==> src/rtl/bus_rr_arbiter.sv <==
// Shared-bus interconnect: NUM_M masters arbitrated round-robin onto one bus,
// NUM_S slaves selected by top-3-bit address decode, registered read return.
module bus_rr_arbiter #(
  parameter int NUM_M    = 2,
  parameter int NUM_S    = 3,
  parameter int AW       = 8,
  parameter int DW       = 32,
  parameter int MAX_HOLD = 0
) (
  input  logic                clk,
  input  logic                reset,
  input  logic [NUM_M-1:0]    M_req,
  input  logic [NUM_M-1:0]    M_wr,
  input  logic [NUM_M*AW-1:0] M_address,
  input  logic [NUM_M*DW-1:0] M_dout,
  output logic [NUM_M-1:0]    M_grant,
  output logic [DW-1:0]       M_din,
  output logic                bus_err,
  input  logic [NUM_S*DW-1:0] S_dout,
  output logic [NUM_S-1:0]    S_sel,
  output logic [AW-1:0]       S_address,
  output logic                S_wr,
  output logic [DW-1:0]       S_din
);
  localparam int MW   = (NUM_M > 1) ? $clog2(NUM_M) : 1;
  localparam int HW   = (MAX_HOLD > 0) ? $clog2(MAX_HOLD + 1) : 1;
  localparam int HLIM = (MAX_HOLD > 0) ? MAX_HOLD - 1 : 0;
  localparam logic [HW-1:0] HOLD_LIM = HW'(HLIM);

  logic [NUM_M-1:0] grant_q, grant_d;
  logic [HW-1:0]    hold_q, hold_d;
  logic [DW-1:0]    din_q, din_d;
  logic             err_q, err_d;

  logic [MW-1:0] owner, nxt;
  logic          owner_req, others_req, at_limit, found;
  logic [2:0]    idx;
  logic          active, mapped;

  always_comb begin
    owner = '0;
    for (int i = 0; i < NUM_M; i++)
      if (grant_q[i]) owner = MW'(i);
  end

  assign owner_req  = M_req[owner];
  assign others_req = |(M_req & ~grant_q);
  assign at_limit   = (MAX_HOLD != 0) && (hold_q == HOLD_LIM);

  assign S_address = M_address[int'(owner)*AW +: AW];
  assign S_din     = M_dout[int'(owner)*DW +: DW];
  assign S_wr      = M_wr[owner] & owner_req;

  assign idx    = S_address[AW-1:AW-3];
  assign active = owner_req;
  assign mapped = int'(idx) < NUM_S;

  always_comb begin
    S_sel = '0;
    for (int j = 0; j < NUM_S; j++)
      S_sel[j] = active && (idx == 3'(j));
  end

  // Read data from the slave selected this cycle, presented next cycle.
  always_comb begin
    din_d = '0;
    for (int j = 0; j < NUM_S; j++)
      if (S_sel[j]) din_d = S_dout[j*DW +: DW];
    err_d = active & ~mapped;
  end

  // First requester after the owner, wrapping; owner itself is never a candidate.
  always_comb begin
    found = 1'b0;
    nxt   = owner;
    for (int k = 1; k < NUM_M; k++) begin
      if (!found && M_req[(int'(owner) + k) % NUM_M]) begin
        found = 1'b1;
        nxt   = MW'((int'(owner) + k) % NUM_M);
      end
    end
  end

  always_comb begin
    grant_d = grant_q;
    hold_d  = '0;
    if (owner_req && !(at_limit && others_req)) begin
      // Keep the bus; the counter parks at the limit when nobody else waits.
      hold_d = (MAX_HOLD == 0 || at_limit) ? hold_q : hold_q + 1'b1;
    end else if (others_req) begin
      grant_d      = '0;
      grant_d[nxt] = 1'b1;
    end
  end

  always_ff @(posedge clk) begin
    if (reset) begin
      grant_q <= NUM_M'(1);
      hold_q  <= '0;
      din_q   <= '0;
      err_q   <= 1'b0;
    end else begin
      grant_q <= grant_d;
      hold_q  <= hold_d;
      din_q   <= din_d;
      err_q   <= err_d;
    end
  end

  assign M_grant = grant_q;
  assign M_din   = din_q;
  assign bus_err = err_q;
endmodule

==> config.mk <==
export PLATFORM = ihp-sg13g2
export DESIGN_NAME = bus_rr_arbiter
export DESIGN_NICKNAME = d
export VERILOG_FILES = /design/src/rtl/bus_rr_arbiter.sv
export SDC_FILE = /design/constraint.sdc
export NUM_CORES = 1
export LEC_CHECK = 0
export ABC_AREA = 1
export BUFFER_PORTS_ARGS = -buffer_cell sg13g2_buf_2
export CAP_MARGIN = 40
export CORE_MARGIN = 22
export CORE_UTILIZATION = 42
export CTS_BUF_LIST = sg13g2_buf_4 sg13g2_buf_8 sg13g2_buf_16
export CTS_CLUSTER_SIZE = 7
export DETAILED_ROUTE_END_ITERATION = 12
export PLACE_DENSITY = 0.83
export SYNTH_ARGS = -nofsm -noshare
export SYNTH_HDL_FRONTEND = slang
export SYNTH_SLANG_ARGS = --single-unit
==> constraint.sdc <==
create_clock -name clk -period 1.15 [get_ports clk]
set_input_delay 0.0575 -clock clk [delete_from_list [all_inputs] [get_ports clk]]
set_output_delay 0.0575 -clock clk [all_outputs]
set_load 0.01 [all_outputs]
==> results <==
- The run finished, with violations left.
- The final reports fail on setup timing.
- In the final layout, the multi-input gates occupy 2696 um^2.
- Including well taps, the total number of placed cells is 661.
- The number of DRC markers in iteration 0 is 163.
- Counting flops and latches in the post-synthesis netlist gives 35.
- At the pin with the least slew margin, the transition time is 0.1536 ns.
- The analysis attributes to net switching a power of 0.8246 mW.
- The floorplan step defined a die boundary enclosing 23,210 um^2.
- STA puts the critical path data required time at 1.25 ns.
- The number of I/O port buffers is 260.
- For this run, the slowest stage of the critical path takes 0.20 ns.
- The total count of hold-check failures in the final report came to 0.
- Of the available clock period, the critical path in the final layout requires 103.1%.
- The path class of the tightest hold or removal check is input pin to flip-flop.
- The number of nets with antenna violations after detailed routing is 0.
- The number of global-route vias before repair is 3,585.
- The worst setup path is of the flip-flop to flip-flop kind.
- The final weighted congestion of routability-driven global placement is 0.6356.
- The area of the mapped netlist is 4932 um^2.
- The synthesized instance count is 339.
- The sequential fraction of the synthesis area is 34.77%.
- The placeable core region is 11,430 um^2.
- The number of CTS-inserted buffers is 9.
- The first global-routing pass estimated 28.69 mm of wire.
- The part of the total power dissipated in sequential elements is 49.0%.
- Setup repair after global routing could not meet its margin everywhere.
- The fraction of layout cells with a size suffix above 1 is 48.27%.
- The number of tap cells inserted is 0.
- The number of antenna violations at the first check in global routing is 0.
- The worst-case clock buffer depth is 2.
- The max-fanout violation count is 0.
- Measured on the finished design, the core utilization comes to 74.56%.
- The die is 152.4 um tall.
- Net switching is 23.31% of the power.
- The number of inserted filler cells in the final layout is 538.
- The routed via count divided by cell count is 5.111.
- Detailed routing inserted a total of 3,547 vias.
- The CTS tree is built.
- The number of placement rows is 28.
- Entering global routing, the biggest net connects 9 pins.
- Global routing finished with a remaining overflow of 0.
- The final layout contains routed wiring with a total length of 20.22 mm.
- Walking the worst path, the cells encountered are buf_8, inv_8, nand2_2, nand2_2, buf_2, nor2_2, buf_8, buf_16, nand3_1, nand2_1, nor2b_1, nor2b_1.
- Clock skew on the completed layout was measured at 0.01044 ns.
- Of all nets on the critical path, the largest fanout is 8.
- After synthesis, the netlist uses 18 different library cells.
- The number of cells on the worst reg-to-reg path is 12.
- After legalization and detailed placement, the total HPWL measured 17.09 mm.
- The number of cells in the finished layout apart from fillers is 694.
- The static power due to leakage is 263.8 nW.
- The power density over the cells is 415.2 nW/um^2.
- The sequential cell area is 1716 um^2.
- The worst setup path is launched from a flip-flop.
- Based on the critical path, the design can be clocked at up to 0.8431 GHz.
- For this run, design rule violations remaining after detail routing come to 0.
- The headroom to the max-slew limit is 93.87%.
- The final setup slack of the worst path is -0.03606 ns.
- The total negative slack for setup checks is -0.2961 ns.
- A synthesized cell averages 14.55 um^2.
- VDD sags by at most 6.936 mV.
- Clock tree synthesis found a total of 35 sinks.
- The clock network burns 17.4% of the power.
- The per-cell routed wire length is 29.14 um.
- The number of detailed-route iterations in the first pass is 4.
- At the worst endpoint, the arrival time is 1.29 ns.
- The largest individual stage delay along the critical path comes from the cell dfrbpq_2.
- Clock latency on the worst-skew pair, taken at its later pin, is 0.23 ns.
- The initial utilization of the core area, before any placement, comes to 43.14%.
- The internal portion of the total power is 2.713 mW.
- The share of total power in combinational logic is 33.6%.
- In this run the number of H-tree levels came out at 3.
- The horizontal extent of the die is 152.4 um.
- The number of instances on the worst hold path is 3.
- Counting I/O delays and the setup requirement, the final critical path takes 1.186 ns.
- The overall routing resource usage is 11.44%.
- The count of maximum capacitance violations is 0.
- From synthesis to final layout, the design area changed by 72.81%.
- The root buffer cell chosen for the clock tree is buf_4.
- The final setup violation count is 18.
- The number of I/O pins is 261.
- 0 antenna diodes ended up in the layout.
- STA classifies the critical path endpoint as a flip-flop.
- The number of nets in the finished design is 873.
- The number of max-slew violations in the final report is 0.
- For this run, the number of Yosys warnings is 1.
- The post-CTS clock slew at the launch and capture registers of the worst setup and hold paths is 0.05 ns.
-- Yosys cell counts, drive strengths merged --
cell    number  area [um^2]
nand3       97        880.0
nor2b       64        580.6
nand2       55        420.9
mux2        37        671.3
dfrbpq      35         1715
buf         28        466.3
inv          9        61.69
nor2         5        54.43
and2         3        27.22
a21oi        2        18.14
o21ai        2        18.14
nor4         1        10.89
tiehi        1        7.258
-- state kept, by name, indices dropped and copies added (netlist names) --
signal	cells
bus_err	1
M_grant	2
M_din	32
-- kinds of logic (layout without fill, tap and decap cells) --
family | count (synthesis) | count (layout) | synth area share (%)
AND/OR/NAND/NOR | 225 | 225 | 40.03
multiplexers | 37 | 37 | 13.61
buffers and inverters | 37 | 358 | 10.71
flip-flops | 35 | 35 | 34.77
AO/OA/AOI/OAI | 4 | 4 | 0.7358
other | 1 | 35 | 0.1472
-- through the flow --
stage | hold slack, ns | power [mW] | instance area, um^2 | setup WS [ns]
floorplan | 0.1102 | 2.250 | 5178 | 0.09976
global placement | 0.2005 | 2.696 | 7700 | 0.01505
detailed placement | 0.2008 | 2.729 | 7708 | -0.1512
CTS | 0.04069 | 3.448 | 8245 | -0.01341
global route | 0.03589 | 3.684 | 8522 | -0.1206
finish | 0.04741 | 3.538 | 8522 | -0.03606
-- cells in the final DEF, fill, tap and decap left out, types with 8 or more instances in the layout --
cell type,instances
nand2_1,47
buf_2,272
inv_1,13
buf_8,24
dfrbpq_1,34
nand2_2,8
nand3_1,97
mux2_1,37
tiehi,35
buf_1,25
nor2b_1,62
buf_4,15
-- cell type report --
cell class | count | area share (%)
timing repair buffer | 335 | 42.67
multi-input combinational | 266 | 31.64
sequential | 35 | 20.14
tie | 35 | 2.981
clock buffer | 9 | 1.533
inverter | 9 | 0.7239
clock inverter | 5 | 0.3194
-- repair_timing --
action,4_1_cts,5_1_grt
hold buffers,1,0
endpoints found under the setup margin,60,51
setup buffers,17,4
resized for setup,31,27
pin swaps,7,39
cloned,0,0
hold endpoints to repair,2,0
-- power by group through the flow --
stage          logic [mW]  clock network (mW)  registers, mW
2_1_floorplan       0.485                   0           1.77
3_3_place_gp        0.945                   0           1.75
3_5_place_dp        0.977                   0           1.75
4_1_cts              1.09               0.629           1.73
5_1_grt              1.27               0.682           1.73
6_report             1.19               0.617           1.73
-- worst max-delay path: cells and delay by family (launching register included) --
family / cells / cell delay (ns)
buf+inv: 5 / 0.42
flops: 1 / 0.20
simple gates: 7 / 0.43
-- path summary, 6_finish.rpt --
path               from          to  slack, ns
min reg2reg  M_grant[0]  M_grant[0]       0.37
min            M_req[1]  M_grant[1]       0.05
max reg2reg  M_grant[1]    M_din[0]      -0.04
max          M_grant[1]    M_din[0]      -0.04
-- per-layer routing --
metal   global-route usage, %  up-vias  routed length [um]
Metal1                      -     1835                   -
Metal2                  32.19     1603               11750
Metal3                  15.11      109                7588
Metal4                 0.6875        0                 888
Metal5                      0        -                   0
(Power assumes the default switching activity.)
